File: src/rtl/ppe_req_ctrl.sv
// Requester-side front end for the programmable priority encoder arbiters:
// per-requester pending counts, Req generation, and a registered grant output.
module ppe_req_ctrl #(
  parameter int N     = 64,
  parameter int LOG_N = 6,
  parameter int CNT_W = 4
) (
  input  logic             clk,
  input  logic             rst,
  input  logic [N-1:0]     req_push,
  output logic [N-1:0]     Req,
  input  logic [N-1:0]     Gnt,
  output logic             gnt_valid,
  output logic [LOG_N-1:0] gnt_idx,
  input  logic             gnt_ready,
  output logic [N-1:0]     full,
  output logic             overflow,
  output logic             gnt_err
);

  localparam logic [CNT_W-1:0] CNT_MAX = '1;

  logic [CNT_W-1:0] cnt_q [N];
  logic [CNT_W-1:0] cnt_d [N];
  logic [N-1:0]     nz;
  logic [N-1:0]     take;
  logic             load_ok;
  logic             gnt_onehot;
  logic             gnt_ok;
  logic [LOG_N-1:0] gnt_enc;

  logic             gnt_valid_q, gnt_valid_d;
  logic [LOG_N-1:0] gnt_idx_q, gnt_idx_d;
  logic             overflow_q, overflow_d;
  logic             gnt_err_q, gnt_err_d;

  // Req must not depend on Gnt, otherwise the arbiter forms a combinational loop.
  assign load_ok = !gnt_valid_q | gnt_ready;

  for (genvar gi = 0; gi < N; gi++) begin : g_req
    assign nz[gi]   = (cnt_q[gi] != '0);
    assign full[gi] = (cnt_q[gi] == CNT_MAX);
    assign Req[gi]  = nz[gi] & load_ok;
  end

  assign gnt_onehot = (Gnt != '0) && ((Gnt & (Gnt - N'(1))) == '0);
  assign gnt_ok     = gnt_onehot && ((Gnt & nz) != '0);
  assign take       = (load_ok && gnt_ok) ? Gnt : '0;

  always_comb begin
    gnt_enc = '0;
    for (int i = 0; i < N; i++) begin
      if (Gnt[i]) gnt_enc = gnt_enc | LOG_N'(i);
    end
  end

  always_comb begin
    for (int i = 0; i < N; i++) begin
      cnt_d[i] = cnt_q[i];
      if (req_push[i] && !take[i]) begin
        if (!full[i]) cnt_d[i] = cnt_q[i] + CNT_W'(1);
      end else if (!req_push[i] && take[i]) begin
        cnt_d[i] = cnt_q[i] - CNT_W'(1);
      end
    end
  end

  always_comb begin
    overflow_d  = overflow_q | (|(req_push & full & ~take));
    gnt_err_d   = gnt_err_q | (load_ok & (Gnt != '0) & !gnt_ok);
    gnt_valid_d = gnt_valid_q;
    gnt_idx_d   = gnt_idx_q;
    if (|take) begin
      gnt_valid_d = 1'b1;
      gnt_idx_d   = gnt_enc;
    end else if (gnt_valid_q && gnt_ready) begin
      gnt_valid_d = 1'b0;
    end
  end

  always_ff @(posedge clk or posedge rst) begin
    if (rst) begin
      for (int i = 0; i < N; i++) cnt_q[i] <= '0;
      gnt_valid_q <= 1'b0;
      gnt_idx_q   <= '0;
      overflow_q  <= 1'b0;
      gnt_err_q   <= 1'b0;
    end else begin
      for (int i = 0; i < N; i++) cnt_q[i] <= cnt_d[i];
      gnt_valid_q <= gnt_valid_d;
      gnt_idx_q   <= gnt_idx_d;
      overflow_q  <= overflow_d;
      gnt_err_q   <= gnt_err_d;
    end
  end

  assign gnt_valid = gnt_valid_q;
  assign gnt_idx   = gnt_idx_q;
  assign overflow  = overflow_q;
  assign gnt_err   = gnt_err_q;

endmodule
File: config.mk
export PLATFORM = ihp-sg13g2
export DESIGN_NAME = ppe_req_ctrl
export DESIGN_NICKNAME = d
export VERILOG_FILES = /design/src/rtl/ppe_req_ctrl.sv
export SDC_FILE = /design/constraint.sdc
export NUM_CORES = 1
export LEC_CHECK = 0
export BUFFER_PORTS_ARGS = -buffer_cell sg13g2_buf_2
export CORE_MARGIN = 35
export CORE_UTILIZATION = 31
export CTS_CLUSTER_SIZE = 4
export DETAILED_ROUTE_END_ITERATION = 8
export PLACE_DENSITY_LB_ADDON = 0.3
export SKIP_CTS_REPAIR_TIMING = 1
export SYNTH_ARGS = -nofsm -noshare
export SYNTH_HDL_FRONTEND = slang
export SYNTH_SLANG_ARGS = --single-unit
File: constraint.sdc
create_clock -name clk -period 6.2 [get_ports clk]
set_input_delay 1.24 -clock clk [delete_from_list [all_inputs] [get_ports clk]]
set_output_delay 1.24 -clock clk [all_outputs]
set_load 0.005 [all_outputs]
# After elaboration in Yosys (flattened, before gate mapping)
# Index checks and enable logic that the tools add are counted.
# classes
n_reduce_logical	460
bitwise_logic	74
n_shift	0
mux	258
n_addsub	129
div_mod_pow	0
magnitude_cmp	0
multipliers	0
n_eq_ne	128
# ops
cell	n
2-to-1 mux 4 bit	200
adder 4 x 1 -> 4 bit, second input constant	64
AND 64 bit	4
== test 4 bit, second input constant	64
nonzero test 4 bit	64
subtractor 4 x 1 -> 4 bit, second input constant	64
2-to-1 mux 6 bit	32
logical AND 1 bit	132
zero test 1 bit	130
nonzero test 2 bit	65
!= test 2 bit, second input constant	64
AND reduction 2 bit	64
nonzero test 64 bit	2
OR reduction 64 bit	2
2-to-1 mux 5 bit	16
AND 1 bit	66
zero test 64 bit	1
2-to-1 mux 64 bit	1
inverter 64 bit	1
subtractor 64 x 1 -> 64 bit, second input constant	1
2-to-1 mux 3 bit	4
2-to-1 mux 2 bit	2
2-to-1 mux 1 bit	3
bitwise OR 1 bit	3
# totals
regBits	265
word_cells	1117
memories	0
ram_bits	0
romBits	0
latchBits	0
output_inout_bits	137
in_bits	131

# Longest topological paths before layout
# Gate-level depths: netlist of the first run.
# depth
ltp_word	63
ltp_mapped	19
depth_no_buf	11

# Least setup slack after synthesis of the first run
# No wires, ideal clock.
# synth_path
kind	in2reg
startpoint	input Gnt[10]
endpoint	register overflow_q, in the netlist overflow
arrival_ps	3511
required_ps	6065
n_path_buf	4
setup_ps	135
slack_ps	2554
stages	15
cell_sequence	buf_2 > nor4_2 > nand4_1 > buf_4 > or3_1 > buf_4 > a221oi_1 > and4_1 > nand4_1 > nor4_2 > buf_8 > a21oi_1 > or4_1 > nor4_2 > nand4_1
# synth_via
elab_chain_len	11
elab_cells_between_ends	14
cone_classes	add/sub: 1; mux: 1; bitwise: 5; reduce/logical: 7
# synth_lines
element	line_no	text
start, declared	12	input logic [N-1:0] Gnt,
subtractor 64 x 1 -> 64 bit	46	assign gnt_onehot = (Gnt != '0) && ((Gnt & (Gnt - N'(1))) == '0);
AND 64 bit	46	
zero test 64 bit	46	
logical AND 1 bit	46	
logical AND 1 bit	47	assign gnt_ok = gnt_onehot && ((Gnt & nz) != '0);
logical AND 1 bit	48	assign take = (load_ok && gnt_ok) ? Gnt : '0;
2-to-1 mux 64 bit (*)	48	
inverter 64 bit (*)	69	overflow_d = overflow_q | (|(req_push & full & ~take));
AND 64 bit (*)	69	
OR reduction 64 bit (*)	69	
bitwise OR 1 bit (*)	69	
net overflow_d	34	logic overflow_q, overflow_d;
end signal, assigned	92	overflow_q <= overflow_d;
end, declared	34	
# Mark *: on every way through the listed nets, which the timed path passes. The rest lies on a longest branch.
# A chain may end at the register's enable or synchronous reset.

# Worst setup path after layout of the first run
# layout_path
startpoint	input Gnt[29]
endpoint	register overflow_q, in the netlist overflow
# Same word-level chain as after synthesis.

==> impl_metrics.toml, run 1 <==
[run_status]
status = "complete, but fails checks"
failed_checks = "fanout limit"

[yosys]
ys_warn_count = 1
ys_ff_latch = 265
synth_top_area_share = 0.3425
syn_nets = 2998
synthTopCellsByCount = "buf_1, dfrbpq_1, o21ai_1, inv_1, a21oi_1"
synthCells = 2867
yosysSeqAreaShare = 0.3425
avgSynthCellArea_um2 = 13.22
ys.flop_type = "dfrbpq_1"
syn-cell-area_um2 = 37910
ys_types = 34
yosysTopAreaCell = "dfrbpq_1"
synthTopCellsByArea = "dfrbpq_1, buf_1, o21ai_1"
synth_most_common_cell = "buf_1"

[cts]
root_buffer = "buf_16"
htree_num_levels = 4
cts_buffers = 84
clkSinkCount = 265
cts_tree = "built"
path_clk_slew_ns = 0.02
clockBufferDepth = 3
insertion_delay_ns = 0.33

[floorplanning]
rows = 91
coreArea_um2 = 120200
die_x_um = 419.7
tap_cells = 0
fp.dieArea_um2 = 176100
io_pins = 268
initial_utilization = 0.3154
die_h_um = 419.7

[timing]
rsz0062_at_grt = "no"
final_hold_viol_count = 0
drv_fanout = 1
fin_crit_ns = 4.935
drv_slew = 0
worst_slew_pin_slew_ns = 0.6018
fin_crit_sh = 0.7959
fmax_mhz = 202.6
skew_ns = 0.01207
slew_headroom = 0.7600
finalSetupViolCount = 0
setup_tns_ns = 0

[power_and_ir_drop]
switchingPower_mw = 2.379
peakVddDrop_v = 0.003929
p_per_area_nw_per_um2 = 203.9
seqPwrFrac = 0.412
total_power_mw = 8.593
power.share.clock = 0.357
p_int_mw = 6.210
combPwrFrac = 0.231
p_leak_nw = 5099
swShare = 0.2768

[flow_run]
cap_viol_max_count = 0

[setup_path]
reg2reg_to = "cnt_q[113]"
r2r_slack_ns = 2.69
startpoint = "Gnt[29]"
path_class = "in2reg"
worst_setup_path_end_kind = "flip-flop"
cp.required_ns = 6.38
r2r_cells = 14
reg2reg_from = "cnt_q[140]"
crit_end = "overflow"
crit_path_start_kind = "input pin"
crit_arrival_ns = 5.12
crit_fanout = 8

[finish]
diodes = 0
drive_gt1_frac = 0.1381
fillers = 7905
area_growth_pct = 11.19
fin_nets = 3050

[global_routing]
grt_first_pass_wirelength_um = 160200
grt_pass1_vias = 19640
grt-ovfl-total = 0
grt_usage = 0.08114
grt_max_degree = 17
antenna_found_initial = 1

[routing]
dr_wl_metal3_um = 55110
drc = 0
metal4_length_um = 4718
detail_route.wl_per_cell_um = 38.84
via_per_inst = 7.017
dr.pass1.iters = 5
wirelength_metal2_um = 53660
ant_nets = 0
drt_iter0_drc = 1473
vias = 20580
routed_wl_um = 113900

[placed_design]
io_buffer_count = 267
dp_hpwl_um = 93450
gp_congestion = 0.5789

[min_path]
min_path_type = "reg2reg"
[layout by cell type (no fill, tap or decap)]
| cell type | instances |
|---|---|
| buf_2 | 269 |
| dfrbpq_1 | 265 |
| o21ai_1 | 239 |
| inv_1 | 233 |
| a21oi_1 | 163 |
| buf_1 | 161 |
| nor2_1 | 153 |
| nand2_1 | 145 |
| nand3_1 | 139 |
| and2_1 | 136 |
| nand4_1 | 114 |
| nor3_1 | 103 |
| buf_16 | 97 |
| xnor2_1 | 82 |
| or4_1 | 75 |
| nor4_1 | 65 |
| a22oi_1 | 59 |
| a221oi_1 | 52 |
| and4_1 | 47 |
| xor2_1 | 47 |
| and3_1 | 44 |
| or2_1 | 41 |
| nand3b_1 | 33 |
| nand2b_1 | 31 |
| nor2b_1 | 29 |
| a21o_1 | 26 |
| mux2_1 | 26 |
| nor4_2 | 25 |
| or3_1 | 19 |
| nor3_2 | 4 |
| a21oi_2 | 4 |
| nand2_2 | 3 |
| nor2_2 | 2 |
| inv_2 | 1 |
[layer usage]
layer   vias up  part of all wire  track usage
Metal4       28             0.041     0.003005
Metal5        -            0.0035    0.0004392
Metal1    10130                 -            -
Metal3      688              0.48       0.1422
Metal2     9729              0.47       0.1824
[cell type report]
| class | count | area [um2] | share of cell area |
|---|---|---|---|
| Multi-Input combinational cell | 1906 | 19890 | 0.4718 |
| Clock buffer | 97 | 4400 | 0.1044 |
| Sequential cell | 265 | 12980 | 0.3080 |
| Inverter | 232 | 1263 | 0.02996 |
| Clock inverter | 2 | 12.70 | 0.0003013 |
| Timing Repair Buffer | 430 | 3609 | 0.08561 |
[stage by stage]
stage          utilization  std cells  hold slack, ns  cell area [um2]  setup slack (ns)
2_1_floorplan            -       2867          0.2670            37910            0.2768
3_3_place_gp        0.3140       2833          0.2733            37740             1.201
3_5_place_dp        0.3140       2833          0.2779            37740             1.040
4_1_cts             0.3507       2932          0.2857            42150             1.416
5_1_grt             0.3507       2932          0.2949            42150             1.146
6_report            0.3507       2932          0.2867            42150             1.265
[worst min path at each step]
| stage | start | cells after the start | slack (ns) | to |
|---|---|---|---|---|
| 6_report | gnt_idx[1] | 2 | 0.29 | gnt_idx[1] |
| 5_1_grt | gnt_idx[1] | 2 | 0.29 | gnt_idx[1] |
| 4_1_cts | gnt_idx[1] | 2 | 0.29 | gnt_idx[1] |
| 3_5_place_dp | gnt_idx[0] | 2 | 0.28 | gnt_idx[0] |
| 3_3_place_gp | gnt_idx[1] | 2 | 0.27 | gnt_idx[1] |
| 2_1_floorplan | gnt_err | 2 | 0.27 | gnt_err |
[power groups by stage]
stage	registers, mW	logic, mW	clock network (mW)
3_3_place_gp	3.54	1.98	0
4_1_cts	3.53	1.99	3.08
2_1_floorplan	3.17	1.86	0
6_report	3.54	1.98	3.07
5_1_grt	3.60	2.20	3.16
3_5_place_dp	3.54	1.98	0
[logic make-up after synthesis]
family / Yosys count / share of synthesized area
AO/OA/AOI/OAI: 543 / 0.1432
XOR/XNOR: 129 / 0.04940
buffers and inverters: 696 / 0.1330
flip-flops: 265 / 0.3425
multiplexers: 26 / 0.01244
AND/OR/NAND/NOR: 1208 / 0.3195
[registers in the layout (all words and copies together), names as in the netlist]
register,flops
cnt_q,256
gnt_idx,6
gnt_err,1
gnt_valid,1
overflow,1
[critical path, cell delays in order]
cell	delay (ns)
buf_2	0.14
nor4_2	0.30
nand4_1	0.48
or3_1	0.30
a221oi_1	0.34
nand4_1	0.48
nor4_2	0.52
buf_2	0.29
buf_2	0.17
buf_1	0.19
a21o_1	0.16
o21ai_1	0.05
nor4_1	0.27
nand4_1	0.17
Note: power is estimated with default switching activity, not from simulation.
==> run 2, diff against run 1 <==
==> constraint.sdc (replaced) <==
create_clock -name clk -period 4.9 [get_ports clk]
set_input_delay 0.98 -clock clk [delete_from_list [all_inputs] [get_ports clk]]
set_output_delay 0.98 -clock clk [all_outputs]
set_load 0.005 [all_outputs]
==> impl_metrics.toml, run 2 (synthesized netlist as in run 1, its figures left out) <==
[run_status]
status = "complete, but fails checks"
failed_checks = "fanout limit"

[cts]
htree_num_levels = 4
root_buffer = "buf_16"
insertion_delay_ns = 0.34
clockBufferDepth = 3
cts_tree = "built"
path_clk_slew_ns = 0.02
cts_buffers = 84
clkSinkCount = 265

[timing]
worst_slew_pin_slew_ns = 0.6045
timing.hold.ws_ns = 0.2913
fin_crit_ns = 4.409
drv_slew = 0
skew_ns = 0.01372
drv_fanout = 1
finalSetupViolCount = 0
fin_crit_sh = 0.8997
slew_headroom = 0.7589
final_hold_viol_count = 0
setup_tns_ns = 0
rsz0062_at_grt = "no"
fmax_mhz = 226.8

[floorplanning]
io_pins = 268
die_x_um = 419.7
rows = 91
coreArea_um2 = 120200
initial_utilization = 0.3154
die_h_um = 419.7
tap_cells = 0
fp.dieArea_um2 = 176100

[finish]
diodes = 0
fillers = 7887
final_core_util = 0.3518
drive_gt1_frac = 0.1402
top_register = "cnt_q"
layout.cells.non_filler = 2945
fin_nets = 3063
final_common_cell = "buf_2"
final_cell_mix = "buf_2, dfrbpq_1, o21ai_1"
largest_reg_flops = 256
area_growth_pct = 11.56

[routing]
drt_iter0_drc = 1585
drc = 0
vias = 20720
dr.pass1.iters = 5
dr_wl_metal3_um = 54940
routed_wl_um = 113900
detail_route.wl_per_cell_um = 38.68
wirelength_metal2_um = 52820
via_per_inst = 7.037
ant_nets = 0
metal4_length_um = 5394

[power_and_ir_drop]
total_power_mw = 10.86
p_per_area_nw_per_um2 = 256.9
peakVddDrop_v = 0.008800
p_leak_nw = 5103

[global_routing]
grt_pass1_vias = 19540
grt-ovfl-total = 0
grt_usage = 0.08111
grt_max_degree = 17
grt_first_pass_wirelength_um = 159400
antenna_found_initial = 1

[placed_design]
dp_hpwl_um = 94400
io_buffer_count = 267
gp_congestion = 0.6038
numPlacedInstances = 2846

[setup_path]
worst_setup_path_end_kind = "flip-flop"
crit_path_frequent_cell = "nand4_1"
max_stage_delay_ns = 0.48
crit_arrival_ns = 4.59
crit_path_start_kind = "input pin"
cp_slowest_cell = "nor4_2"
crit_fanout = 8
crit_chain = "buf_2, nor4_2, nand4_1, or3_1, a221oi_1, nand4_1, nor4_2, buf_1, buf_1, a21o_1, o21ai_1, nor4_1, nand4_1"
path_class = "in2reg"
cp.required_ns = 5.08

[flow_run]
cap_viol_max_count = 0

[min_path]
min_path_type = "reg2reg"
## run 2: power by group
group	total (mW)	switching, mW	internal (mW)
Sequential	4.48	0.606	3.87
Combinational	2.50	1.38	1.12
Clock	3.88	1.02	2.86
Total	10.9	3.00	7.86
## run 2: area by class of cell
class	instances	area, um2	area share
clock buffer	97	4400	0.1040
clock inverter	2	12.70	0.0003003
inverter	232	1265	0.02990
multi-input combinational	1906	19890	0.4702
sequential	265	12980	0.3070
timing repair buffer	443	3745	0.08855
## run 2: path summary, 6_finish.rpt
kind | start | to | slack [ns] | depth (start not counted)
min in group asynchronous | rst | cnt_q[157] | 0.91 | 2
max | Gnt[38] | overflow | 0.49 | 13
max in group asynchronous | rst | cnt_q[90] | 2.80 | 7
min reg2reg | gnt_idx[1] | gnt_idx[1] | 0.29 | 2
max reg2reg | cnt_q[140] | cnt_q[149] | 1.75 | 13
min | gnt_idx[1] | gnt_idx[1] | 0.29 | 2
## run 2: routing by layer
metal,share of wire,GRT usage
Metal5,0.0066,0.0009930
Metal2,0.46,0.1825
Metal3,0.48,0.1423
Metal4,0.047,0.001980
## run 2: through the flow
stage,area [um2],setup slack (ns)
after floorplan,37910,1.448
after global placement,37880,0.4003
after detailed placement,37880,0.3238
after CTS,42290,0.6931
after global routing,42290,0.3272
final,42290,0.4914
## run 2: critical path: cells and delay by family
| kind | cells | cell delay [ns] |
|---|---|---|
| AO/OA/AOI/OAI | 3 | 0.55 |
| buffers and inverters | 3 | 0.55 |
| AND/OR/NAND/NOR | 7 | 2.50 |
==> run 3, diff against run 2 <==
--- a/config.mk
+++ b/config.mk
@@ -5,11 +5,13 @@
 export SDC_FILE = /design/constraint.sdc
 export NUM_CORES = 1
 export LEC_CHECK = 0
+export ABC_AREA = 1
 export BUFFER_PORTS_ARGS = -buffer_cell sg13g2_buf_2
 export CORE_MARGIN = 35
 export CORE_UTILIZATION = 31
 export CTS_CLUSTER_SIZE = 4
 export DETAILED_ROUTE_END_ITERATION = 8
+export HOLD_SLACK_MARGIN = 0.05
 export PLACE_DENSITY_LB_ADDON = 0.3
 export SKIP_CTS_REPAIR_TIMING = 1
 export SYNTH_ARGS = -nofsm -noshare
==> constraint.sdc (replaced) <==
create_clock -name clk -period 4.9 [get_ports clk]
set_input_delay 0.98 -clock clk [delete_from_list [all_inputs] [get_ports clk]]
set_output_delay 0.98 -clock clk [all_outputs]
set_load 0.01 [all_outputs]
==> impl_metrics.toml, run 3 <==
[global_routing]
grt-ovfl-total = 0
grt_first_pass_wirelength_um = 155400
grt_pass1_vias = 21150
antenna_found_initial = 0
grt_usage = 0.07480
grt_max_degree = 17

[power_and_ir_drop]
p_leak_nw = 5395
peakVddDrop_v = 0.01098
total_power_mw = 12.62
p_per_area_nw_per_um2 = 281.4

[floorplanning]
rows = 94
die_x_um = 429.9
io_pins = 268
initial_utilization = 0.3143
die_h_um = 429.9
tap_cells = 0
coreArea_um2 = 127700
fp.dieArea_um2 = 184800

[yosys]
ys.flop_type = "dfrbpq_1"
ys_warn_count = 1
yosysSeqAreaShare = 0.3233
syn-cell-area_um2 = 40160
avgSynthCellArea_um2 = 11.67
synth_most_common_cell = "nand2_1"
synthCells = 3441
yosysTopAreaCell = "dfrbpq_1"
synthTopCellsByArea = "dfrbpq_1, nand2_1, nand3_1"
ys_types = 32
ys_ff_latch = 265
syn_nets = 3572
synth_top_area_share = 0.3233
synthTopCellsByCount = "nand2_1, inv_1, nor2_1, nand3_1, a21oi_1"

[cts]
insertion_delay_ns = 0.37
htree_num_levels = 4
clkSinkCount = 265
cts_buffers = 84
path_clk_slew_ns = 0.02
cts_tree = "built"
root_buffer = "buf_16"
clockBufferDepth = 3

[routing]
drt_iter0_drc = 1106
routed_wl_um = 108300
detail_route.wl_per_cell_um = 30.27
wirelength_metal2_um = 53070
metal4_length_um = 2672
via_per_inst = 5.941
dr.pass1.iters = 4
vias = 21260
ant_nets = 0
dr_wl_metal3_um = 52570
drc = 0

[timing]
setup_tns_ns = 0
timing.hold.ws_ns = 0.2830
skew_ns = 0.04939
fin_crit_ns = 4.202
worst_slew_pin_slew_ns = 0.4857
fmax_mhz = 238.0
fin_crit_sh = 0.8575
slew_headroom = 0.8063
finalSetupViolCount = 0
setup_slack_ns = 0.6985
drv_fanout = 1
rsz0062_at_grt = "no"
final_hold_viol_count = 0
drv_slew = 0

[placed_design]
gp_congestion = 0.5522
dp_slack_ns = 0.2747
io_buffer_count = 267
numPlacedInstances = 3480
dp_hpwl_um = 91000
place_area_um2 = 40440

[setup_path]
path_class = "in2reg"
r2r_slack_ns = 1.71
reg2reg_from = "cnt_q[220]"
crit_chain = "buf_2, nor2_2, nand2_2, nor2_2, nand3_1, nor2_2, nand3_1, nor2_2, nor2_1, nor3_1, nand3_1, nor2b_1, nand2b_2, nor3_2, buf_4, buf_1, nand3_1, nand2_2, nor2_1, nor3_1, nand2_1, nor2_1, nor2b_1, nand2_2"
max_stage_delay_ns = 0.31
crit_fanout = 8
cp_slowest_cell = "nor3_2"
r2r_cells = 24
crit_path_start_kind = "input pin"
worst_setup_path_end_kind = "flip-flop"
crit_arrival_ns = 4.45
cp.required_ns = 5.15
reg2reg_to = "overflow"

[finish]
fin_nets = 3697
final_core_util = 0.3511
layout.cells.non_filler = 3579
top_register = "cnt_q"
largest_reg_flops = 256
final_common_cell = "nand2_1"
drive_gt1_frac = 0.1554
fillers = 8612
design_area_um2 = 44850
final_cell_mix = "nand2_1, inv_1, nor2_1"
diodes = 0
area_growth_pct = 11.70

[min_path]
hold_path_end = "cnt_q[187]"
hold_path_startpoint = "cnt_q[187]"
min_path_type = "reg2reg"
hold_depth = 2

[run_status]
failed_checks = "fanout limit"
status = "complete, but fails checks"

[flow_run]
cap_viol_max_count = 0
[run 3: cell types whose count changed in the layout (fill, tap and decap cells not counted), sizes merged, moves of 75 or more]
| cell | delta |
|---|---|
| a21oi | +106 |
| and2 | -114 |
| buf | -102 |
| inv | +185 |
| nand2 | +660 |
| nand3 | +151 |
| nand4 | -99 |
| nor2 | +166 |
| or4 | -75 |
| xnor2 | +95 |
[run 3: layout make-up]
class | instances | area [um2] | share of cell area
clock buffers | 97 | 4400 | 0.09809
clock inverters | 2 | 12.70 | 0.0002832
inverters | 417 | 2317 | 0.05166
multi-input cells | 2457 | 22170 | 0.4942
flip-flops and latches | 265 | 12980 | 0.2894
repair buffers | 341 | 2976 | 0.06634
[run 3: cell families (layout without fill, tap and decap cells)]
kind of cell,count (synthesis),count (layout),share of synthesized area
and+or+nand+nor,1751,1751,0.3633
DFF,265,265,0.3233
xor gates and xnor gates,196,196,0.07085
buffers and inverters,719,857,0.1247
AOI/OAI and AO/OA,510,510,0.1178
[run 3: worst max-delay path: cells and delay by family]
family | cells | cell delay (ns)
buf+inv | 3 | 0.57
simple gates | 21 | 2.85
[run 3: layer usage]
| metal | up-vias | global-route usage | share of wire |
|---|---|---|---|
| Metal2 | 9645 | 0.1673 | 0.49 |
| Metal4 | 4 | 0.001485 | 0.025 |
| Metal3 | 366 | 0.1333 | 0.49 |
| Metal1 | 11250 | - | - |
| Metal5 | - | 0 | 0.00022 |
[run 3: power by group]
part           switching, mW  total [mW]  internal, mW
Clock                   1.02        3.88          2.86
Sequential             0.633        5.02          4.38
Combinational           2.23        3.72          1.49
Total                   3.88        12.6          8.74
[run 3: worst max-delay path by stage]
stage	endpoint	slack, ns	start
floorplan	cnt_q[0]	1.45	rst
global placement	overflow	0.32	Gnt[7]
detailed placement	overflow	0.27	Gnt[7]
CTS	overflow	0.68	Gnt[7]
global route	overflow	0.50	Gnt[9]
finish	overflow	0.70	Gnt[7]
